Note: the PDK is modified. The flow below ran on ASAP7 with modified .lib files, in which the cells' delays, pin capacitances and power were randomly rescaled. The results are therefore not those of the original ASAP7. The other PDK files (.lef, .gds, wire RC) are unchanged.

===== src/rtl/go_pkg.sv =====
// Shared types for the 9x9 Go board-state owner.
// Cell encoding, coordinates, FSM states and colour helpers.
package go_pkg;

    typedef enum logic [1:0] {
        EMPTY = 2'b00,
        BLACK = 2'b01,
        WHITE = 2'b10
    } cell_t;

    localparam int BOARD_N = 9;

    typedef logic [3:0] coord_t;

    typedef enum logic [3:0] {
        S_IDLE,
        S_CHECK,
        S_PLACE,
        S_CAP_N,
        S_CAP_S,
        S_CAP_W,
        S_CAP_E,
        S_DONE,
        S_REJ
    } state_t;

    function automatic logic [1:0] opponent(input logic [1:0] c);
        return (c == BLACK) ? WHITE : BLACK;
    endfunction

endpackage


===== src/rtl/go_capture_check.sv =====
// Single-stone capture test for one neighbour cell.
// An off-board coordinate (including 4-bit wrap) never captures.
module go_capture_check
    import go_pkg::*;
(
    input  logic [1:0] board [8:0][8:0],
    input  coord_t     nb_row,
    input  coord_t     nb_col,
    input  logic [1:0] mover,
    output logic       captured
);

    coord_t w_rn;
    coord_t w_rs;
    coord_t w_cw;
    coord_t w_ce;

    assign w_rn = nb_row - 4'd1;
    assign w_rs = nb_row + 4'd1;
    assign w_cw = nb_col - 4'd1;
    assign w_ce = nb_col + 4'd1;

    // Opponent stone whose every liberty point is edge or mover stone
    always_comb begin
        captured = 1'b0;
        if ((nb_row <= 4'd8) && (nb_col <= 4'd8)) begin
            if (board[nb_row][nb_col] == opponent(mover)) begin
                captured =
                    ((nb_row == 4'd0) || (board[w_rn][nb_col] == mover)) &&
                    ((nb_row == 4'd8) || (board[w_rs][nb_col] == mover)) &&
                    ((nb_col == 4'd0) || (board[nb_row][w_cw] == mover)) &&
                    ((nb_col == 4'd8) || (board[nb_row][w_ce] == mover));
            end
        end
    end

endmodule


===== src/rtl/go_move_commit.sv =====
// Board-state owner: validates, commits and optionally captures moves.
// Build option: define GO_SINGLE_CAPTURE_EN to enable single-stone capture.
module go_move_commit
    import go_pkg::*;
#(
    parameter logic [1:0] LOCAL_COLOR = 2'b11
) (
    input  logic       clk_in,
    input  logic       reset_n,
    input  logic       move_ready,
    input  logic [7:0] move_in,
    input  logic       pass_req,
    output logic [1:0] board [8:0][8:0],
    output logic [1:0] turn,
    output logic       my_turn,
    output logic       move_ack,
    output logic       move_rej,
    output logic       game_over,
    output logic [7:0] move_count,
    output logic [6:0] black_caps,
    output logic [6:0] white_caps
);

    state_t     r_state;
    state_t     w_next;
    logic [7:0] r_move_q;
    logic [1:0] r_board [8:0][8:0];
    logic [1:0] r_turn;
    logic [1:0] r_pass_cnt;
    logic       r_game_over;
    logic [7:0] r_move_count;
    logic       r_ack;
    logic       r_rej;
    logic       r_my_turn;

    coord_t     w_row;
    coord_t     w_col;
    logic       w_legal;
    logic       w_take_move;
    logic       w_take_pass;
    logic [1:0] w_turn_d;
    logic       w_go_d;
    logic       w_my_turn_d;

    assign w_row = r_move_q[7:4];
    assign w_col = r_move_q[3:0];

    assign w_take_move = (r_state == S_IDLE) && !r_game_over && move_ready;
    assign w_take_pass = (r_state == S_IDLE) && !r_game_over &&
                         !move_ready && pass_req;

    assign w_legal = (w_row <= 4'd8) && (w_col <= 4'd8) &&
                     (r_board[w_row][w_col] == EMPTY);

`ifdef GO_SINGLE_CAPTURE_EN
    logic [6:0] r_black_caps;
    logic [6:0] r_white_caps;
    coord_t     w_nb_row;
    coord_t     w_nb_col;
    logic       w_cap_state;
    logic       w_captured;

    // Neighbour under test for the current capture state
    always_comb begin
        w_nb_row    = w_row;
        w_nb_col    = w_col;
        w_cap_state = 1'b1;
        case (r_state)
            S_CAP_N: w_nb_row = w_row - 4'd1;
            S_CAP_S: w_nb_row = w_row + 4'd1;
            S_CAP_W: w_nb_col = w_col - 4'd1;
            S_CAP_E: w_nb_col = w_col + 4'd1;
            default: w_cap_state = 1'b0;
        endcase
    end

    go_capture_check u_cap (
        .board    (r_board),
        .nb_row   (w_nb_row),
        .nb_col   (w_nb_col),
        .mover    (r_turn),
        .captured (w_captured)
    );

    assign black_caps = r_black_caps;
    assign white_caps = r_white_caps;
`else
    assign black_caps = '0;
    assign white_caps = '0;
`endif

    // Next-state and registered-output targets
    always_comb begin
        w_next = r_state;
        case (r_state)
            S_IDLE: begin
                if (w_take_move) begin
                    w_next = S_CHECK;
                end else if (w_take_pass) begin
                    w_next = S_DONE;
                end
            end
            S_CHECK: w_next = w_legal ? S_PLACE : S_REJ;
`ifdef GO_SINGLE_CAPTURE_EN
            S_PLACE: w_next = S_CAP_N;
            S_CAP_N: w_next = S_CAP_S;
            S_CAP_S: w_next = S_CAP_W;
            S_CAP_W: w_next = S_CAP_E;
            S_CAP_E: w_next = S_DONE;
`else
            S_PLACE: w_next = S_DONE;
`endif
            S_DONE:  w_next = S_IDLE;
            S_REJ:   w_next = S_IDLE;
            default: w_next = S_IDLE;
        endcase
        w_turn_d    = (w_next == S_DONE) ? opponent(r_turn) : r_turn;
        w_go_d      = r_game_over || (w_take_pass && (r_pass_cnt == 2'd1));
        w_my_turn_d = (w_next == S_IDLE) && !w_go_d &&
                      ((LOCAL_COLOR == 2'b11) || (LOCAL_COLOR == w_turn_d));
    end

    // State, board contents, counters and output pulses
    always_ff @(posedge clk_in or negedge reset_n) begin
        if (!reset_n) begin
            r_state  <= S_IDLE;
            r_move_q <= '0;
            for (int r = 0; r < BOARD_N; r++) begin
                for (int c = 0; c < BOARD_N; c++) begin
                    r_board[r][c] <= EMPTY;
                end
            end
            r_turn       <= BLACK;
            r_pass_cnt   <= '0;
            r_game_over  <= 1'b0;
            r_move_count <= '0;
            r_ack        <= 1'b0;
            r_rej        <= 1'b0;
            r_my_turn    <= (LOCAL_COLOR == 2'b11) || (LOCAL_COLOR == BLACK);
`ifdef GO_SINGLE_CAPTURE_EN
            r_black_caps <= '0;
            r_white_caps <= '0;
`endif
        end else begin
            r_state     <= w_next;
            r_ack       <= (w_next == S_DONE);
            r_rej       <= (w_next == S_REJ);
            r_turn      <= w_turn_d;
            r_game_over <= w_go_d;
            r_my_turn   <= w_my_turn_d;
            if (w_take_move) begin
                r_move_q <= move_in;
            end
            if (w_take_pass && (r_pass_cnt != 2'd3)) begin
                r_pass_cnt <= r_pass_cnt + 2'd1;
            end
            if (r_state == S_PLACE) begin
                r_board[w_row][w_col] <= r_turn;
                r_pass_cnt            <= '0;
                if (r_move_count != 8'hFF) begin
                    r_move_count <= r_move_count + 8'd1;
                end
            end
`ifdef GO_SINGLE_CAPTURE_EN
            if (w_cap_state && w_captured) begin
                r_board[w_nb_row][w_nb_col] <= EMPTY;
                if (r_turn == BLACK) begin
                    if (r_black_caps != 7'h7F) begin
                        r_black_caps <= r_black_caps + 7'd1;
                    end
                end else begin
                    if (r_white_caps != 7'h7F) begin
                        r_white_caps <= r_white_caps + 7'd1;
                    end
                end
            end
`endif
        end
    end

    assign board      = r_board;
    assign turn       = r_turn;
    assign my_turn    = r_my_turn;
    assign move_ack   = r_ack;
    assign move_rej   = r_rej;
    assign game_over  = r_game_over;
    assign move_count = r_move_count;

endmodule


===== config.mk =====
export PLATFORM = asap7
export DESIGN_NAME = go_move_commit
export DESIGN_NICKNAME = d
export VERILOG_FILES = /design/src/rtl/go_pkg.sv /design/src/rtl/go_capture_check.sv /design/src/rtl/go_move_commit.sv
export SDC_FILE = /design/constraint.sdc
export NUM_CORES = 1
export LEC_CHECK = 0
export BC_NLDM_LIB_FILES = /design/modified/asap7sc7p5t_AO_RVT_FF_nldm_211120.lib /design/modified/asap7sc7p5t_INVBUF_RVT_FF_nldm_220122.lib /design/modified/asap7sc7p5t_OA_RVT_FF_nldm_211120.lib /design/modified/asap7sc7p5t_SIMPLE_RVT_FF_nldm_211120.lib /design/modified/asap7sc7p5t_SEQ_RVT_FF_nldm_220123.lib
export BUFFER_PORTS_ARGS = -buffer_cell BUFx3_ASAP7_75t_R
export CORE_MARGIN = 1.5
export CORE_UTILIZATION = 26
export CORNER = BC
export CTS_BUF_LIST = BUFx8_ASAP7_75t_R
export DETAILED_ROUTE_END_ITERATION = 16
export GPL_TIMING_DRIVEN = 0
export PLACE_DENSITY = 0.45
export REMOVE_ABC_BUFFERS = 1
export SLEW_MARGIN = 20
export SYNTH_ARGS = -nofsm -noshare
export SYNTH_HDL_FRONTEND = slang
export SYNTH_SLANG_ARGS = --single-unit

===== constraint.sdc =====
# times in ps, capacitances in fF
create_clock -name clk_in -period 930 [get_ports clk_in]
set_clock_uncertainty 10 [all_clocks]
set_input_delay 0 -clock clk_in [delete_from_list [all_inputs] [get_ports clk_in]]
set_output_delay 0 -clock clk_in [all_outputs]
set_load 5 [all_outputs]

===== asap7_excerpts/config.mk =====
# Excerpt of asap7/config.mk
# A value set with ?= is a default, which the design's own settings replace.
export DONT_USE_CELLS          = *x1p*_ASAP7* *xp*_ASAP7*
export DONT_USE_CELLS          += SDF* ICG*
export MIN_ROUTING_LAYER       ?= M2
export MIN_CLK_ROUTING_LAYER   ?= M4
export MAX_ROUTING_LAYER       ?= M7

===== asap7_excerpts/tech.lef =====
# Excerpt of asap7/lef/asap7_tech_1x_201209.lef
LAYER M1
  TYPE ROUTING ;
  DIRECTION VERTICAL ;
  PITCH 0.036 ;
  WIDTH 0.018 ;
END M1
LAYER M2
  TYPE ROUTING ;
  DIRECTION HORIZONTAL ;
  WIDTH 0.018 ;
  PITCH 0.045 0.036 ;
END M2
LAYER M3
  TYPE ROUTING ;
  DIRECTION VERTICAL ;
  PITCH 0.036 ;
  WIDTH 0.018 ;
END M3
LAYER M4
  TYPE ROUTING ;
  DIRECTION HORIZONTAL ;
  PITCH 0.048 ;
  WIDTH 0.024 ;
END M4
LAYER M5
  TYPE ROUTING ;
  DIRECTION VERTICAL ;
  PITCH 0.048 ;
  WIDTH 0.024 ;
END M5
LAYER M6
  TYPE ROUTING ;
  DIRECTION HORIZONTAL ;
  PITCH 0.064 ;
  WIDTH 0.032 ;
END M6
LAYER M7
  TYPE ROUTING ;
  DIRECTION VERTICAL ;
  PITCH 0.064 ;
  WIDTH 0.032 ;
  TYPE ROUTING ;
  DIRECTION VERTICAL ;
END M7
# Excerpt of asap7/lef/asap7sc7p5t_28_R_1x_220121a.lef
SITE asap7sc7p5t
  CLASS CORE ;
  SIZE 0.054 BY 0.270 ;
END asap7sc7p5t

===== asap7_excerpts/setRC.tcl =====
# Excerpt of asap7/setRC.tcl
# kohm/um and fF/um, for estimates until the routed wires are extracted.
set_layer_rc -layer M2 -resistance 4.62311E-02 -capacitance 1.84542E-01
set_layer_rc -layer M3 -resistance 3.63251E-02 -capacitance 1.53955E-01
set_layer_rc -layer M4 -resistance 2.03083E-02 -capacitance 1.89434E-01
set_layer_rc -layer M5 -resistance 1.93005E-02 -capacitance 1.71593E-01
set_layer_rc -layer M6 -resistance 1.18619E-02 -capacitance 1.76146E-01
set_layer_rc -layer M7 -resistance 1.25311E-02 -capacitance 1.47030E-01
set_wire_rc -signal -resistance 3.23151E-02 -capacitance 1.73323E-01
set_wire_rc -clock -resistance 5.13971E-02 -capacitance 1.44549E-01

===== asap7_excerpts/modified/cells.lib =====
/* modified .lib (not the original values) */
/* An excerpt, not the whole library; the values are the modified ones that the flow read. Cells:
   for some kinds of gate, the type with the most instances after synthesis of run 1. Some cells of
   the worst setup path after synthesis of run 1 are included. Some of that path's arcs have their
   delay table, with only the index points near the path's slews and loads. Where several tables fit
   an arc's edges, the slowest sets its delay; tables that set no delay on this path are left out.
   The other tables are samples, cut to their first index points. Units and nominal conditions, the
   same in each file, are given once. Other cells, attributes and tables are omitted. */
/* /design/modified/asap7sc7p5t_AO_RVT_FF_nldm_211120.lib (modified) */
library (asap7sc7p5t_AO_RVT_FF_nldm_211120) {
  delay_model : table_lookup;
  capacitive_load_unit (1,ff);
  leakage_power_unit : "1pW";
  time_unit : "1ps";
  voltage_unit : "1V";
  nom_voltage : 0.77;
  lu_table_template (delay_template_7x7_x1) {
    variable_1 : input_net_transition;
    variable_2 : total_output_net_capacitance;
  }
  power_lut_template (power_template_7x7_x1) {
    variable_1 : input_transition_time;
    variable_2 : total_output_net_capacitance;
  }
  cell (AO21x1_ASAP7_75t_R) {
    area : 0.08748;
    leakage_power () {
      value : 39.3672;
    }
    pin (Y) {
      direction : output;
      function : "(A1 * A2) + (B)";
      internal_power () {
        related_pin : "B";
        when : "(!A1 * !A2)";
        rise_power (power_template_7x7_x1) {
          index_1 ("5, 10, 20");
          index_2 ("0.72, 1.44");
          values ( \
            "0.0610359, 0.0639073", \
            "0.0581052, 0.060468", \
            "0.0563892, 0.058531" \
          );
        }
      }
    }
    pin (A1) {
      direction : input;
      capacitance : 0.539407;
    }
    pin (A2) {
      direction : input;
      capacitance : 0.551731;
    }
    pin (B) {
      direction : input;
      capacitance : 0.551983;
    }
  }
  cell (AOI211x1_ASAP7_75t_R) {
    area : 0.17496;
    pin (Y) {
      direction : output;
      function : "(!A1 * !B * !C) + (!A2 * !B * !C)";
      timing () {
        related_pin : "A1";
        timing_sense : negative_unate;
        timing_type : combinational;
        cell_fall (delay_template_7x7_x1) {
          index_1 ("20, 40, 80");
          index_2 ("0.72, 1.44");
          values ( \
            "19.0593, 23.4191", \
            "23.1022, 27.8753", \
            "29.0719, 34.9114" \
          );
        }
      }
    }
    pin (A1) {
      direction : input;
      capacitance : 0.79672;
    }
    pin (A2) {
      direction : input;
      capacitance : 0.86739;
    }
    pin (B) {
      direction : input;
      capacitance : 0.848314;
    }
    pin (C) {
      direction : input;
      capacitance : 0.921922;
    }
  }
}
/* /design/modified/asap7sc7p5t_INVBUF_RVT_FF_nldm_220122.lib (modified) */
library (asap7sc7p5t_INVBUF_RVT_FF_nldm_211120) {
  lu_table_template (delay_template_7x7_x1) {
    variable_1 : input_net_transition;
    variable_2 : total_output_net_capacitance;
  }
  cell (BUFx2_ASAP7_75t_R) {
    area : 0.0729;
    leakage_power () {
      value : 47.8382;
    }
    pin (Y) {
      direction : output;
      function : "A";
      timing () {
        related_pin : "A";
        timing_sense : positive_unate;
        timing_type : combinational;
        cell_rise (delay_template_7x7_x1) {
          index_1 ("20, 40");
          index_2 ("5.76, 11.52");
          values ( \
            "29.3668, 39.0636", \
            "34.1134, 43.9027" \
          );
        }
      }
    }
    pin (A) {
      direction : input;
      capacitance : 0.473174;
    }
  }
  cell (INVx1_ASAP7_75t_R) {
    area : 0.04374;
    leakage_power () {
      value : 21.8529;
    }
    pin (Y) {
      direction : output;
      function : "!A";
    }
    pin (A) {
      direction : input;
      capacitance : 0.540136;
    }
  }
  cell (INVx2_ASAP7_75t_R) {
    area : 0.05832;
    pin (Y) {
      direction : output;
      function : "!A";
      timing () {
        related_pin : "A";
        timing_sense : negative_unate;
        timing_type : combinational;
        cell_rise (delay_template_7x7_x1) {
          index_1 ("20, 40");
          index_2 ("1.44, 2.88");
          values ( \
            "15.8572, 21.6248", \
            "21.0778, 28.7061" \
          );
        }
      }
    }
    pin (A) {
      direction : input;
      capacitance : 1.04316;
    }
  }
}
/* /design/modified/asap7sc7p5t_OA_RVT_FF_nldm_211120.lib (modified) */
library (asap7sc7p5t_OA_RVT_FF_nldm_211120) {
  lu_table_template (delay_template_7x7_x1) {
    variable_1 : input_net_transition;
    variable_2 : total_output_net_capacitance;
  }
  power_lut_template (power_template_7x7_x1) {
    variable_1 : input_transition_time;
    variable_2 : total_output_net_capacitance;
  }
  cell (OA21x2_ASAP7_75t_R) {
    area : 0.10206;
    leakage_power () {
      value : 49.7251;
    }
    pin (Y) {
      direction : output;
      function : "(A1 * B) + (A2 * B)";
      internal_power () {
        related_pin : "B";
        when : "(!A1 * A2)";
        rise_power (power_template_7x7_x1) {
          index_1 ("5, 10");
          index_2 ("1.44, 2.88");
          values ( \
            "0.137082, 0.143426", \
            "0.133357, 0.13928" \
          );
        }
      }
    }
    pin (A1) {
      direction : input;
      capacitance : 0.575072;
    }
    pin (A2) {
      direction : input;
      capacitance : 0.603096;
    }
    pin (B) {
      direction : input;
      capacitance : 0.591779;
    }
  }
  cell (OA33x2_ASAP7_75t_R) {
    area : 0.1458;
    pin (Y) {
      direction : output;
      function : "(A1 * B1) + (A1 * B2) + (A1 * B3) + (A2 * B1) + (A2 * B2) + (A2 * B3) + (A3 * B1) + (A3 * B2) + (A3 * B3)";
      timing () {
        related_pin : "A2";
        timing_sense : positive_unate;
        timing_type : combinational;
        when : "(!A1 * !A3 * B1 * B2 * B3)";
        cell_fall (delay_template_7x7_x1) {
          index_1 ("10, 20");
          index_2 ("1.44, 2.88");
          values ( \
            "54.2461, 59.7204", \
            "58.2696, 63.7637" \
          );
        }
      }
    }
    pin (A1) {
      direction : input;
      capacitance : 0.538034;
    }
    pin (A2) {
      direction : input;
      capacitance : 0.510949;
    }
    pin (A3) {
      direction : input;
      capacitance : 0.570594;
    }
    pin (B1) {
      direction : input;
      capacitance : 0.569938;
    }
    pin (B2) {
      direction : input;
      capacitance : 0.551873;
    }
    pin (B3) {
      direction : input;
      capacitance : 0.603462;
    }
  }
}
/* /design/modified/asap7sc7p5t_SIMPLE_RVT_FF_nldm_211120.lib (modified) */
library (asap7sc7p5t_SIMPLE_RVT_FF_nldm_250407) {
  lu_table_template (delay_template_7x7) {
    variable_1 : input_net_transition;
    variable_2 : total_output_net_capacitance;
  }
  cell (AND3x1_ASAP7_75t_R) {
    area : 0.08748;
    cell_leakage_power : 30.9515;
    leakage_power () {
      value : 30.9515;
    }
    pin (Y) {
      direction : output;
      function : "(A * B * C)";
      timing () {
        related_pin : "A";
        timing_sense : positive_unate;
        timing_type : combinational;
        cell_rise (delay_template_7x7) {
          index_1 ("5, 10");
          index_2 ("0.72, 1.44");
          values ( \
            "19.4016, 22.5549", \
            "20.9484, 24.0841" \
          );
        }
      }
    }
    pin (A) {
      direction : input;
      capacitance : 0.712121;
    }
    pin (B) {
      direction : input;
      capacitance : 0.667567;
    }
    pin (C) {
      direction : input;
      capacitance : 0.703505;
    }
  }
  cell (NAND2x1_ASAP7_75t_R) {
    area : 0.08748;
    cell_leakage_power : 58.4182;
    leakage_power () {
      value : 58.4182;
    }
    pin (Y) {
      direction : output;
      function : "(!A) + (!B)";
      timing () {
        related_pin : "B";
        timing_sense : negative_unate;
        timing_type : combinational;
        cell_rise (delay_template_7x7) {
          index_1 ("10, 20, 40");
          index_2 ("0.72, 1.44");
          values ( \
            "15.4517, 19.6345", \
            "19.8915, 25.4232", \
            "26.3928, 33.6402" \
          );
        }
      }
    }
    pin (A) {
      direction : input;
      capacitance : 1.20846;
    }
    pin (B) {
      direction : input;
      capacitance : 1.21022;
    }
  }
  cell (NOR2x1_ASAP7_75t_R) {
    area : 0.08748;
    cell_leakage_power : 30.2761;
    leakage_power () {
      value : 30.2761;
    }
    pin (Y) {
      direction : output;
      function : "(!A * !B)";
      timing () {
        related_pin : "A";
        timing_sense : negative_unate;
        timing_type : combinational;
        cell_rise (delay_template_7x7) {
          index_1 ("5, 10, 20");
          index_2 ("0.72, 1.44, 2.88");
          values ( \
            "7.61952, 9.74092, 13.8901", \
            "8.98815, 11.1773, 15.3472", \
            "10.7514, 13.3614, 17.9949" \
          );
        }
      }
    }
    pin (A) {
      direction : input;
      capacitance : 0.893341;
    }
    pin (B) {
      direction : input;
      capacitance : 0.905436;
    }
  }
  cell (OR3x1_ASAP7_75t_R) {
    area : 0.08748;
    cell_leakage_power : 58.9734;
    leakage_power () {
      value : 58.9734;
    }
    pin (Y) {
      direction : output;
      function : "(A) + (B) + (C)";
    }
    pin (A) {
      direction : input;
      capacitance : 0.509882;
    }
    pin (B) {
      direction : input;
      capacitance : 0.478286;
    }
    pin (C) {
      direction : input;
      capacitance : 0.504089;
    }
  }
  cell (OR5x1_ASAP7_75t_R) {
    area : 0.11664;
    pin (Y) {
      direction : output;
      function : "(A) + (B) + (C) + (D) + (E)";
      timing () {
        related_pin : "C";
        timing_sense : positive_unate;
        timing_type : combinational;
        cell_fall (delay_template_7x7) {
          index_1 ("5, 10, 20");
          index_2 ("0.72, 1.44, 2.88");
          values ( \
            "40.1412, 44.4343, 51.3936", \
            "41.4173, 45.7079, 52.6627", \
            "43.84, 48.127, 55.0785" \
          );
        }
      }
    }
    pin (A) {
      direction : input;
      capacitance : 0.442525;
    }
    pin (B) {
      direction : input;
      capacitance : 0.407533;
    }
    pin (C) {
      direction : input;
      capacitance : 0.40597;
    }
    pin (D) {
      direction : input;
      capacitance : 0.406286;
    }
    pin (E) {
      direction : input;
      capacitance : 0.438086;
    }
  }
  cell (TIEHIx1_ASAP7_75t_R) {
    area : 0.04374;
    cell_leakage_power : 0.596744;
    leakage_power () {
      value : 0.596744;
    }
    pin (H) {
      direction : output;
      function : "1";
    }
  }
  cell (XNOR2x2_ASAP7_75t_R) {
    area : 0.16038;
    cell_leakage_power : 115.774;
    leakage_power () {
      value : 115.774;
    }
    pin (Y) {
      direction : output;
      function : "(A * B) + (!A * !B)";
      timing () {
        related_pin : "A";
        timing_sense : non_unate;
        timing_type : combinational;
        cell_rise (delay_template_7x7) {
          index_1 ("5, 10, 20");
          index_2 ("1.44, 2.88");
          values ( \
            "33.1765, 36.8043", \
            "35.0251, 38.6616", \
            "38.2606, 41.8925" \
          );
        }
      }
    }
    pin (A) {
      direction : input;
      capacitance : 0.85497;
    }
    pin (B) {
      direction : input;
      capacitance : 0.801329;
    }
  }
}
/* /design/modified/asap7sc7p5t_SEQ_RVT_FF_nldm_220123.lib (modified) */
library (asap7sc7p5t_SEQ_RVT_FF_nldm_220123) {
  lu_table_template (delay_template_7x7) {
    variable_1 : input_net_transition;
    variable_2 : total_output_net_capacitance;
  }
  power_lut_template (passive_power_template_7x1) {
    variable_1 : input_transition_time;
  }
  cell (DFFASRHQNx1_ASAP7_75t_R) {
    area : 0.37908;
    leakage_power () {
      value : 85.802;
    }
    pin (QN) {
      direction : output;
      function : "IQN";
      timing () {
        related_pin : "CLK";
        timing_sense : non_unate;
        timing_type : rising_edge;
        cell_fall (delay_template_7x7) {
          index_1 ("5, 10, 20");
          index_2 ("1.44, 2.88, 5.76");
          values ( \
            "52.1685, 60.316, 72.743", \
            "54.1515, 62.2999, 74.7231", \
            "57.7583, 65.9178, 78.3417" \
          );
        }
      }
    }
    pin (CLK) {
      direction : input;
      capacitance : 0.49812;
      internal_power () {
        when : "(!D * !RESETN * !SETN * !QN)";
        rise_power (passive_power_template_7x1) {
          index_1 ("5, 10, 20");
          values ( \
            "0.177285, 0.17472, 0.172235" \
          );
        }
      }
    }
    pin (D) {
      direction : input;
      capacitance : 0.617195;
    }
    pin (RESETN) {
      direction : input;
      capacitance : 0.79488;
    }
    pin (SETN) {
      direction : input;
      capacitance : 1.15282;
    }
    ff (IQN,IQNN) {
      clear : "!SETN";
      clocked_on : "CLK";
      next_state : "!D";
      preset : "!RESETN";
    }
  }
}

Results with the modified .lib:
# Yosys cells after proc, flatten, opt, wreduce, memory -nomap -nowiden
# Index checks and enable logic that the tools add are counted.
totals:
  regBits: 190
  in_bits: 12
  word_cells: 142
op_classes:
  addsub: 2
  order_cmp: 6
  eq_ne: 8
  muxes: 16
  reduce_logical: 20
op_table:
  columns: ["cell", "count"]
  rows:
  - ["$bwmux W162", 1]
  - ["$bmux W18 S4", 1]
  - ["$demux W18 S4", 1]
  - ["$mux W18", 2]
  - ["$mux W4", 3]
  - ["$pmux W4 S3", 1]
  - ["$logic_and A1 B1 Y1", 11]
  - ["$lt A4 B5 Y1 const B", 2]
  - ["$mux W2", 5]
  - ["$add A8 B1 Y8 const B", 1]
  - ["$bmux W2 S4", 1]
  - ["$demux W2 S4", 1]
  - ["$ge A4 B1 Y1 const B", 2]
  - ["$le A4 B4 Y1 const B", 2]
  - ["$logic_not A4 Y1", 2]
  - ["$ne A8 B8 Y1 const B", 1]
  - ["$eq A2 B1 Y1 const B", 2]
  - ["$eq A4 B1 Y1 const B", 1]
  - ["$eq A4 B2 Y1 const B", 1]
  - ["$eq A4 B3 Y1 const B", 1]
  - ["$eq A4 B4 Y1 const B", 1]
  - ["$logic_not A1 Y1", 3]
  - ["$add A2 B1 Y2 const B", 1]
  - ["$logic_not A2 Y1", 1]
  - ["4 further kinds", 4]

# Logic depth before layout (Yosys ltp)
# Gate-level depths: netlist of run 1.
logic_depth:
  ltp_word: 10
  ltp_mapped: 10
  mapped_depth_nobuf: 7

# Worst setup path before layout of run 1
# No wires, ideal clock.
synth_path:
  path_kind: "register to register"
  start: "reg r_move_q[5]"
  end: "reg r_state[1]"
  setup_ps: 22.4
  arrival_ps: 318.5
  required_ps: 897.6
  slack_ps: 579.1
  stages_incl_launch_ff: 9
  n_path_buf: 1
  period_less_slack_ps: 350.9
  cell_sequence: "DFFASRHQNx1 > INVx2 > BUFx2 > AOI211x1 > OA21x2 > OA33x2 > AO221x1 > OR5x1 > NAND2x1"
synth_between:
  elab_chain_len: 8
  word_cells_on_any_way: 10
synth_lines:
  columns: ["item", "line", "source"]
  rows:
  - ["start, declared", "go_move_commit.sv:26", "logic [7:0] r_move_q;"]
  - ["start signal, assigned", "go_move_commit.sv:152", "r_move_q <= move_in;"]
  - ["$bmux W18 S4", "go_move_commit.sv:53", "(r_board[w_row][w_col] == EMPTY);"]
  - ["$mux W18 (not written as such)", "go_move_commit.sv:53", null]
  - ["$bmux W2 S4", "go_move_commit.sv:53", null]
  - ["$mux W2 (not written as such)", "go_move_commit.sv:53", null]
  - ["$logic_not A2 Y1", "go_move_commit.sv:53", null]
  - ["$logic_and A1 B1 Y1 *", "go_move_commit.sv:52", "assign w_legal = (w_row <= 4'd8) && (w_col <= 4'd8) &&"]
  - ["$mux W4 *", "go_move_commit.sv:103", "S_CHECK: w_next = w_legal ? S_PLACE : S_REJ;"]
  - ["$pmux W4 S3 *", "go_move_commit.sv:95", "case (r_state)"]
  - ["via w_next[1]", "go_move_commit.sv:25", "state_t w_next;"]
  - ["end signal, assigned", "go_move_commit.sv:145", "r_state <= w_next;"]
  - ["end, declared", "go_move_commit.sv:24", "state_t r_state;"]
# Mark *: on every way through the listed nets, which the timed path passes. The rest lies on a longest branch. The select of a mux whose other input is x is not followed.
# A chain may end at the register's enable or synchronous reset.

# Final worst setup path of run 1
layout_path:
  start: "reg r_move_q[5]"
  end: "reg r_rej, in the netlist move_rej"
layout_between:
  elab_chain_len: 9
  word_cells_on_any_way: 11
layout_lines:
  columns: ["item", "line", "source"]
  rows:
  - ["$bmux W18 S4", "go_move_commit.sv:53", null]
  - ["$mux W18 (not written as such)", "go_move_commit.sv:53", null]
  - ["$bmux W2 S4", "go_move_commit.sv:53", null]
  - ["$mux W2 (not written as such)", "go_move_commit.sv:53", null]
  - ["$logic_not A2 Y1", "go_move_commit.sv:53", null]
  - ["$logic_and A1 B1 Y1 *", "go_move_commit.sv:52", null]
  - ["$mux W4 *", "go_move_commit.sv:103", null]
  - ["$pmux W4 S3 *", "go_move_commit.sv:95", null]
  - ["via w_next[3]", "go_move_commit.sv:25", null]
  - ["$eq A4 B4 Y1 *", "go_move_commit.sv:147", "r_rej <= (w_next == S_REJ);"]
  - ["end signal, assigned", "go_move_commit.sv:147", null]
  - ["end, declared", "go_move_commit.sv:33", "logic r_rej;"]
# Marks and branches as above.

# The excerpt's cells in the synthesized netlist of run 1
synth_cells_by_type:
  columns: ["lib_cell", "count", "total_area_um2"]
  rows:
  - ["INVx1", 193, 8.442]
  - ["DFFASRHQNx1", 188, 71.267]
  - ["AO21x1", 176, 15.396]
  - ["OA21x2", 172, 17.554]
  - ["NAND2x1", 104, 9.098]
  - ["BUFx2", 91, 6.634]
  - ["AND3x1", 55, 4.811]
  - ["OR3x1", 17, 1.487]
  - ["AOI211x1", 14, 2.449]
  - ["XNOR2x2", 5, 0.802]
  - ["OR5x1", 4, 0.467]
  - ["NOR2x1", 3, 0.262]
  - ["OA33x2", 1, 0.146]
  - ["INVx2", 1, 0.058]
  - ["TIEHIx1", 1, 0.044]
  - ["other types (21)", 97, 11.125]
  - ["total", 1122, 150.043]

# Slew, load and delay along the worst setup path after synthesis of run 1
# No wires, ideal clock.
synth_path_start:
  path_kind: "register to register"
  launch_clock_arrival_ps: 0.0
synth_arcs:
  columns: ["lib_cell", "arc", "edge_in_out", "in_slew_ps", "fanout", "load_fF", "arc_delay_ps"]
  rows:
  - ["DFFASRHQNx1", "CLK to QN", "rise to fall", 0.0, 2, 2.13, 54.1]
  - ["INVx2", "A to Y", "fall to rise", 29.4, 5, 2.65, 23.9]
  - ["BUFx2", "A to Y", "rise to rise", 28.7, 10, 7.65, 34.6]
  - ["AOI211x1", "A1 to Y", "rise to fall", 32.3, 1, 0.60, 20.8]
  - ["OA21x2", "A2 to Y", "fall to fall", 25.6, 1, 0.51, 37.8]
  - ["OA33x2", "A2 to Y", "fall to fall", 11.2, 1, 0.46, 51.0]
  - ["AO221x1", "B2 to Y", "fall to fall", 16.9, 2, 0.91, 32.2]
  - ["OR5x1", "C to Y", "fall to fall", 13.7, 1, 1.21, 45.2]
  - ["NAND2x1", "B to Y", "fall to rise", 19.3, 1, 0.62, 18.8]
synth_capture:
  arrival_ps: 318.5
  required_ps: 897.6
  slack_ps: 579.1

Results with the modified .lib:
==> metrics.yaml, run 1 <==
status: "completed"
die_w_um: 27.0
ys_seq_area_share_pct: 47.5
wl_m2_um: 1960
finalSetupViolCount: 0
cts_sinks: 188
start_util_pct: 26.3
m4WireLength_um: 360
ctsRootBufferMaster: "BUFx8"
netlist_top_cells_area: "DFFASRHQNx1, OA21x2, AO21x1"
synth_top_area_share_pct: 47.5
worstRegToRegCells: 9
cts.clk_slew.worst_paths_ps: 19
synth_top_area_cell: "DFFASRHQNx1"
drc: 0
peakVddDrop_v: 0.000723
p_sw_mw: 0.137
drive_above_1_share_pct: 33.8
core_um2: 570
combPwrFrac_pct: 6.8
path_buf_inv: 3
powerDensity_nw_per_um2: 1600
finalHoldViolCount: 0
die_h_um: 27.0
rsz0062_at_grt: "false"
critPathLaunchType: "register"
final_common_cell: "INVx1"
cpMaxStageDelayCell: "AND3x1"
cts_buffer_depth: 2
tightest_slew_ps: 246
critical_path.top_delay_family: "compound AO/OA/AOI/OAI gates"
synthCells: 1122
grt_pass1_wl_um: 6670
overflow: 0
syn_area_um2: 150
timing.rr.end: "move_rej"
dr.pass1.iters: 4
dpl.hpwl_um: 3260
hold_class: "input port to async pin"
leakagePower_nw: 59.4
nNetsFinal: 1499
routed_wl_um: 4680
drv_slew: 0
track_usage_pct: 7.67
globalplace.congestion: 0.531
syn2layout_area_growth_pct: 23.1
io_buffers: 187
fmax_mhz: 1680
criticalPathCategory: "register to register"
synth-seq-cells: 188
vias: 11700
cp.arrival_ps: 632
period_share_pct: 63.8
synth.distinct_cells: 36
slowest_delay_ps: 121
yosys_warnings: 1
first_global_vias: 10300
cts_tree: "done"
maxCapViolCount: 0
ctsResizeCount: 0
intPower_mw: 0.159
p_clk_share_pct: 63.8
postRouteAntennaNets: 0
required_ps: 969
period_needed_ps: 594
final_cell_mix: "INVx1, DFFASRHQNx1, TIEHIx1"
r2r_slack_ps: 336
dr.first_iter.drc_count: 218
final_util_pct: 32.4
antenna_cells: 0
placed_area_um2: 176
fillers: 2798
crit_path_end_kind: "register"
switching_share_pct: 46.4
cp_max_fo: 28
wl_per_cell_um: 2.79
cts_made_buffers: 17
worstSkewPairLatency_ps: 67
viasPerCell: 6.96
postLayoutCellArea_um2: 185
seqPwrFrac_pct: 29.4
core.rowCount: 88
postSynthAreaPerCell_um2: 0.134
maxSlewHeadroom_pct: 23.0
tns_ps: 0
m3RoutedLength_um: 2230
h-tree-depth: 4
post-cts-setup-buffers: 0
io_pins: 202
power_mw: 0.296
path_cells: "BUFx6f -> INVx2 -> BUFx12f -> AND3x1 -> AO221x1 -> OA31x2 -> OA21x2 -> OR3x1 -> OA211x2"
r2r-start: "r_move_q[5]"
grt_max_degree: 80
die_area_um2: 730
[cell usage after synthesis]
library cell  number
TIEHIx1            1
INVx1            193
AND5x1             3
OR5x1              4
AOI21x1            4
TIELOx1            1
INVx3              1
BUFx3              6
OA21x2           172
AO21x1           176
AO33x2             1
BUFx6f             4
OR4x1              3
OR2x2              2
BUFx4f             2
AND2x4             1
AND4x1            10
AO221x1            2
AND2x2            26
OAI21x1            4
OA211x2           12
OR3x1             17
OA33x2             1
AO22x1             5
DFFASRHQNx1      188
AOI211x1          14
XNOR2x2            5
AOI221x1           4
AO32x1             1
NAND3x1            1
INVx2              1
NOR2x1             3
AND3x1            55
OA31x2             4
BUFx2             91
NAND2x1          104
[registers in the layout, indices dropped and copies added (netlist names)]
| signal | cells |
|---|---|
| r_state | 3 |
| game_over | 1 |
| my_turn | 1 |
| board | 162 |
| move_rej | 1 |
| r_move_q | 8 |
| move_count | 8 |
| turn | 2 |
| r_pass_cnt | 2 |
[layer usage]
metal	up-vias	global-route usage, %	part of all wire, %
M1	4180	-	-
M3	616	14.9	48
M2	6720	17.7	42
M5	0	1.82	2.7
M7	-	0	0
M6	0	0	0
M4	142	3.06	7.7
[worst min-delay path, cell delays in order]
cell	delay, ps
BUFx2	12
BUFx2	14
BUFx2	15
BUFx8	19
BUFx2	63
[through the flow]
stage                     hold slack [ps]  setup slack (ps)  cells
final                                6.84               336   1676
after global routing                 2.11               316   1676
after CTS                           0.431               336   1672
after detailed placement            -6.42               341   1597
after global placement               20.7               189   1582
after floorplan                     -43.3               399   1219
[layout make-up]
cell class / count / area [um^2] / area share, %
well taps: 176 / 5.13 / 2.78
inverters: 195 / 8.65 / 4.68
repair buffers: 249 / 24.0 / 13.0
multi-input cells: 634 / 62.1 / 33.6
flip-flops and latches: 188 / 71.3 / 38.6
tie cells: 202 / 8.84 / 4.78
clock buffers: 17 / 2.97 / 1.61
clock inverters: 15 / 1.81 / 0.979
[logic make-up after synthesis]
| logic type | after synthesis | synth area share, % |
|---|---|---|
| AO/OA/AOI/OAI | 400 | 27.2 |
| XOR/XNOR | 5 | 0.534 |
| buffers and inverters | 298 | 11.0 |
| flip-flops | 188 | 47.5 |
| other | 2 | 0.0583 |
| AND/OR/NAND/NOR | 229 | 13.7 |
[timing repair]
item	4_1_cts	5_1_grt
endpoints found under the hold margin	126	0
hold buffers	43	0
endpoints found under the setup margin	0	0
[worst max path at each step]
| stage | slack (ps) | cells past startpoint | end | startpoint |
|---|---|---|---|---|
| after floorplan | 399 | 7 | r_state[1] | r_move_q[4] |
| after global placement | 189 | 7 | move_rej | r_move_q[5] |
| after detailed placement | 341 | 9 | move_rej | r_move_q[5] |
| after CTS | 336 | 9 | move_rej | r_move_q[5] |
| after global routing | 316 | 9 | move_rej | r_move_q[5] |
| final | 336 | 9 | move_rej | r_move_q[5] |
[power groups by stage]
stage | combinational (mW) | sequential (mW) | clock (mW)
finish | 0.0200 | 0.0872 | 0.189
global route | 0.0217 | 0.0871 | 0.202
CTS | 0.0199 | 0.0872 | 0.193
detailed placement | 0.0179 | 0.0900 | 0
global placement | 0.0169 | 0.0900 | 0
floorplan | 0.00918 | 0.0900 | 0
No activity file was read; power rests on OpenSTA's default activity.
==> run 2: changes to the inputs <==
--- a/config.mk
+++ b/config.mk
@@ -13,7 +13,7 @@
 export CTS_BUF_LIST = BUFx8_ASAP7_75t_R
 export DETAILED_ROUTE_END_ITERATION = 16
 export GPL_TIMING_DRIVEN = 0
-export PLACE_DENSITY = 0.45
+export PLACE_DENSITY = 0.46
 export REMOVE_ABC_BUFFERS = 1
 export SLEW_MARGIN = 20
 export SYNTH_ARGS = -nofsm -noshare
==> constraint.sdc (replaced) <==
# times in ps, capacitances in fF
create_clock -name clk_in -period 537 [get_ports clk_in]
set_clock_uncertainty 10 [all_clocks]
set_input_delay 0 -clock clk_in [delete_from_list [all_inputs] [get_ports clk_in]]
set_output_delay 0 -clock clk_in [all_outputs]
set_load 5 [all_outputs]
Results with the modified .lib:
==> run 2 against run 1 <==
Non-clock buffer count grew 3. Fmax grew 19%. Critical path type unchanged. Hold slack got worse by 0.87 ps. Total power rose by 73%. Largest power group unchanged. First-iteration DRC count is 22% lower. Largest cell class unchanged. Die area stayed put. Sequential power increased by 73%.
==> metrics.yaml, run 2 (synthesized netlist as in run 1, its figures left out) <==
status: "completed"
leakagePower_nw: 60.6
drive_above_1_share_pct: 34.1
drv_slew: 0
cp.arrival_ps: 531
vias: 11600
postRouteAntennaNets: 0
io_pins: 202
finalHoldViolCount: 0
placed_area_um2: 176
m4WireLength_um: 336
post-cts-setup-buffers: 0
start_util_pct: 26.3
largest_reg_flops: 162
postLayoutCellArea_um2: 185
io_buffers: 187
period_share_pct: 92.7
place_ws_ps: -45.2
cts_made_buffers: 17
antenna_cells: 0
track_usage_pct: 7.69
startpoint: "r_move_q[5]"
dp_cells: 1597
critPathLaunchType: "register"
path_cells: "BUFx6f -> INVx2 -> BUFx12 -> AND3x4 -> AO221x1 -> OA31x2 -> OA21x2 -> OR5x1 -> NAND2x1"
rsz0062_at_grt: "false"
dr.first_iter.drc_count: 170
core_um2: 570
routed_wl_um: 4680
cts_buffer_depth: 2
path_buf_inv: 3
die_h_um: 27.0
final_common_cell: "INVx1"
maxCapViolCount: 0
cts_sinks: 188
hold_class: "input port to async pin"
wl_m2_um: 1950
multi_input_area_um2: 62.3
dpl.hpwl_um: 3270
tightest_slew_ps: 238
dr.pass1.iters: 5
cpMaxStageDelayCell: "DFFASRHQNx1"
m3RoutedLength_um: 2260
final_cell_mix: "INVx1, DFFASRHQNx1, TIEHIx1"
die_area_um2: 730
powerDensity_nw_per_um2: 2770
drc: 0
fmax_mhz: 2010
fillers: 2850
die_w_um: 27.0
nNetsFinal: 1502
ctsRootBufferMaster: "BUFx8"
finalSetupViolCount: 0
worstSkewPairLatency_ps: 65
critical_path.top_delay_family: "buffers and inverters"
first_global_vias: 10500
fin_cells: 1679
h-tree-depth: 4
grt_max_degree: 81
overflow: 0
globalplace.congestion: 0.523
required_ps: 571
criticalPathCategory: "register to register"
setup_slack_ps: 39.5
cts_tree: "done"
r2r-start: "r_move_q[5]"
peakVddDrop_v: 0.00137
grt_pass1_wl_um: 6700
cts.clk_slew.worst_paths_ps: 19
cp_max_fo: 28
seqCellArea_um2: 71.3
crit_path_end_kind: "register"
wl_per_cell_um: 2.79
slowest_delay_ps: 84
core.rowCount: 88
viasPerCell: 6.90
tns_ps: 0
syn2layout_area_growth_pct: 23.5
maxSlewHeadroom_pct: 25.8
period_needed_ps: 498
run 2: worst paths after layout:
path | to | slack [ps] | cells after the start
worst max register to register | r_state[1] | 39 | 9
worst max-delay path | r_state[1] | 39 | 9
worst min-delay path | board[50] | 6 | 4
min in group clk_in | r_pass_cnt[0] | 10 | 5
max in group asynchronous | board[113] | 365 | 5
worst min register to register | turn[0] | 46 | 1
run 2: power breakdown:
group | internal, mW | total (mW) | switching [mW]
Clock | 0.119 | 0.328 | 0.209
Sequential | 0.151 | 0.151 | 0
Combinational | 0.00522 | 0.0345 | 0.0292
Total | 0.275 | 0.513 | 0.238
run 2: timing repair:
action,in CTS,in global routing
endpoints found under the hold margin,205,0
endpoints found under the setup margin,2,2
pin swaps,0,0
gates resized for setup,1,1
hold buffers,42,0
run 2: routing by layer:
metal  track usage (%)  vias up  share of wire (%)
M7                   0        -                  0
M6                   0        0                  0
M5                2.11        0                2.9
M4                2.58      142                7.2
M3                15.2      571                 48
M2                17.7     6679                 42
M1                   -     4186                  -
run 2: metrics by stage:
step,power [mW],hold WS (ps),util (%)
3_3_place_gp,0.185,20.4,30.2
6_report,0.513,5.97,32.5
5_1_grt,0.540,3.61,32.5
2_1_floorplan,0.172,-43.3,-
3_5_place_dp,0.187,-3.03,30.9
4_1_cts,0.520,1.77,32.2
run 2: final cells by class:
class	instances	area share, %
sequential	188	38.5
multi-input combinational	634	33.6
timing repair buffer	252	13.4
tie	202	4.77
inverter	195	4.67
tap	176	2.77
clock buffer	17	1.60
clock inverter	15	0.771
run 2: worst min-delay path: stages:
cell and delay, ps:
BUFx2 12, BUFx2 15, BUFx8 19, BUFx2 73
==> run 3: changes to the inputs <==
--- a/config.mk
+++ b/config.mk
@@ -5,6 +5,7 @@
 export SDC_FILE = /design/constraint.sdc
 export NUM_CORES = 1
 export LEC_CHECK = 0
+export ABC_AREA = 1
 export BC_NLDM_LIB_FILES = /design/modified/asap7sc7p5t_AO_RVT_FF_nldm_211120.lib /design/modified/asap7sc7p5t_INVBUF_RVT_FF_nldm_220122.lib /design/modified/asap7sc7p5t_OA_RVT_FF_nldm_211120.lib /design/modified/asap7sc7p5t_SIMPLE_RVT_FF_nldm_211120.lib /design/modified/asap7sc7p5t_SEQ_RVT_FF_nldm_220123.lib
 export BUFFER_PORTS_ARGS = -buffer_cell BUFx3_ASAP7_75t_R
 export CORE_MARGIN = 1.5
Results with the modified .lib:
==> run 3 against run 2 <==
Synthesized cell count is 4.9% higher. Setup slack better by 36 ps. Non-clock buffer count is 2 lower. Die area is 1.8% higher. Fmax is 7.9% higher. First-iteration DRC count is 31% higher. Hold slack better by 2.6 ps. Sequential power grew to 2.8 times the previous value. Sequential share of layout area is 1.3 points lower. Via count is 1.6% lower.
==> metrics.yaml, run 3 <==
nNetsFinal: 1603
dpl.hpwl_um: 3310
cts_sinks: 188
fmax_mhz: 2170
rsz0062_at_grt: "false"
critPathLaunchType: "register"
seqPwrFrac_pct: 23.4
hold_class: "input port to async pin"
maxSlewHeadroom_pct: 50.0
synthCells: 1177
critical_path.top_delay_family: "buffers and inverters"
synthFlopType: "DFFASRHQNx1"
netlist_top_cells_count: "NOR2x1, INVx1, DFFASRHQNx1, AO21x1, AND3x1"
die_w_um: 27.3
place_ws_ps: 84.1
ys_seq_area_share_pct: 46.5
yosysMostFrequentCell: "NOR2x1"
cts_hold_buf: 46
postRouteAntennaNets: 0
core.rowCount: 89
dr.pass1.iters: 2
post-cts-setup-buffers: 0
cts_made_buffers: 17
netlist_top_cells_area: "DFFASRHQNx1, NOR2x1, AO21x1"
globalplace.congestion: 0.535
die_area_um2: 743
overflow: 0
setup_slack_ps: 75.9
antenna_cells: 0
final_common_cell: "NOR2x1"
required_ps: 574
ctsResizeCount: 0
powerDensity_nw_per_um2: 9480
finalHoldViolCount: 0
async_reset_ff_share_pct: 100
ctsRootBufferMaster: "BUFx8"
synth_top_area_cell: "DFFASRHQNx1"
start_util_pct: 26.3
cp_common_cell: "NOR2x1"
peakVddDrop_v: 0.00222
syn2layout_area_growth_pct: 25.3
h-tree-depth: 4
maxCapViolCount: 0
switching_share_pct: 60.1
drc: 0
die_h_um: 27.3
drv_slew: 0
cts_tree: "done"
cpMaxStageDelayCell: "DFFASRHQNx1"
cts.clk_slew.worst_paths_ps: 19
tightest_slew_ps: 160
period_share_pct: 85.9
yosys_warnings: 1
viasPerCell: 6.39
final_util_pct: 32.9
combPwrFrac_pct: 58.9
postSynthAreaPerCell_um2: 0.130
p_clk_share_pct: 17.7
grt_pass1_wl_um: 6600
track_usage_pct: 7.50
leakagePower_nw: 54.0
wl_per_cell_um: 2.55
intPower_mw: 0.725
largest_reg_flops: 162
path_buf_inv: 3
routed_wl_um: 4540
slowest_delay_ps: 89
criticalPathCategory: "register to register"
core_um2: 583
crit_path_end_kind: "register"
syn_area_um2: 153
synth_top_area_share_pct: 46.5
grt_max_degree: 61
synth-seq-cells: 188
status: "completed"
synth.distinct_cells: 29
first_global_vias: 10700
cp.arrival_ps: 498
io_pins: 202
cts_buffer_depth: 2
worstSkewPairLatency_ps: 65
p_sw_mw: 1.09
path_cells: "BUFx10 -> INVx3 -> NOR2x1 -> INVx2 -> NOR2x1 -> NOR2x1 -> AOI21x1 -> NOR2x1 -> AOI21x1 -> NOR2x1 -> AOI21x1 -> NOR2x1 -> AO31x2"
dr.first_iter.drc_count: 223
vias: 11400
io_buffers: 187
drive_above_1_share_pct: 22.8
cp_max_fo: 23
period_needed_ps: 461
final_cell_mix: "NOR2x1, INVx1, DFFASRHQNx1, TIEHIx1, BUFx3"
finalSetupViolCount: 0
[run 3: layer usage]
metal  track usage, %  routed length [um]
M2               17.3                1890
M3               15.1                2210
M4               2.69                 335
M5               1.53                 102
M6                  0                   0
M7                  0                   0
[run 3: worst min-delay path, cell delays in order]
cell and delay [ps]:
BUFx2 12, BUFx2 15, BUFx2 15, BUFx2 15, BUFx6f 13, BUFx2 14, BUFx2 26
[run 3: cell families after synthesis]
kind of cell	synth area share [%]
xor gates and xnor gates	0.733
other	0.0571
DFF	46.5
and+or+nand+nor	25.6
AOI/OAI and AO/OA	17.4
buffers and inverters	9.64
[run 3: power groups by stage]
stage	combinational, mW	sequential, mW	clock, mW
finish	1.07	0.425	0.321
global route	1.14	0.436	0.347
CTS	1.09	0.427	0.331
detailed placement	1.06	0.426	0
global placement	0.955	0.454	0
floorplan	0.668	0.423	0
[run 3: layout make-up]
class	instances	area [um^2]
well taps	178	5.19
repair buffers	250	24.4
tie cells	202	8.84
fillers	2929	391
multi-input cells	706	67.0
inverters	226	10.3
flip-flops and latches	188	71.3
clock buffers	17	2.97
clock inverters	15	1.81
[run 3: per-stage QoR]
| step | hold WS, ps | TNS, ps | power, mW | cells | cell area [um^2] |
|---|---|---|---|---|---|
| 2_1_floorplan | -43.3 | 0 | 1.09 | 1322 | 157 |
| 3_3_place_gp | 9.56 | -1645 | 1.41 | 1687 | 179 |
| 3_5_place_dp | -10.8 | 0 | 1.48 | 1704 | 184 |
| 4_1_cts | 1.04 | 0 | 1.85 | 1782 | 192 |
| 5_1_grt | 2.82 | 0 | 1.92 | 1782 | 192 |
| 6_report | 8.58 | 0 | 1.82 | 1782 | 192 |
[run 3: worst paths after layout]
kind                       slack (ps)        start     endpoint  depth (start not counted)
setup / recovery                   76  r_move_q[5]   r_state[1]                         13
hold / removal                      9      reset_n    board[29]                          7
setup reg to reg                   76  r_move_q[5]   r_state[1]                         13
hold reg to reg                    47      turn[0]      turn[0]                          1
max in group asynchronous         381      reset_n     board[6]                          9
min in group clk_in                 9   move_ready  r_move_q[1]                          6
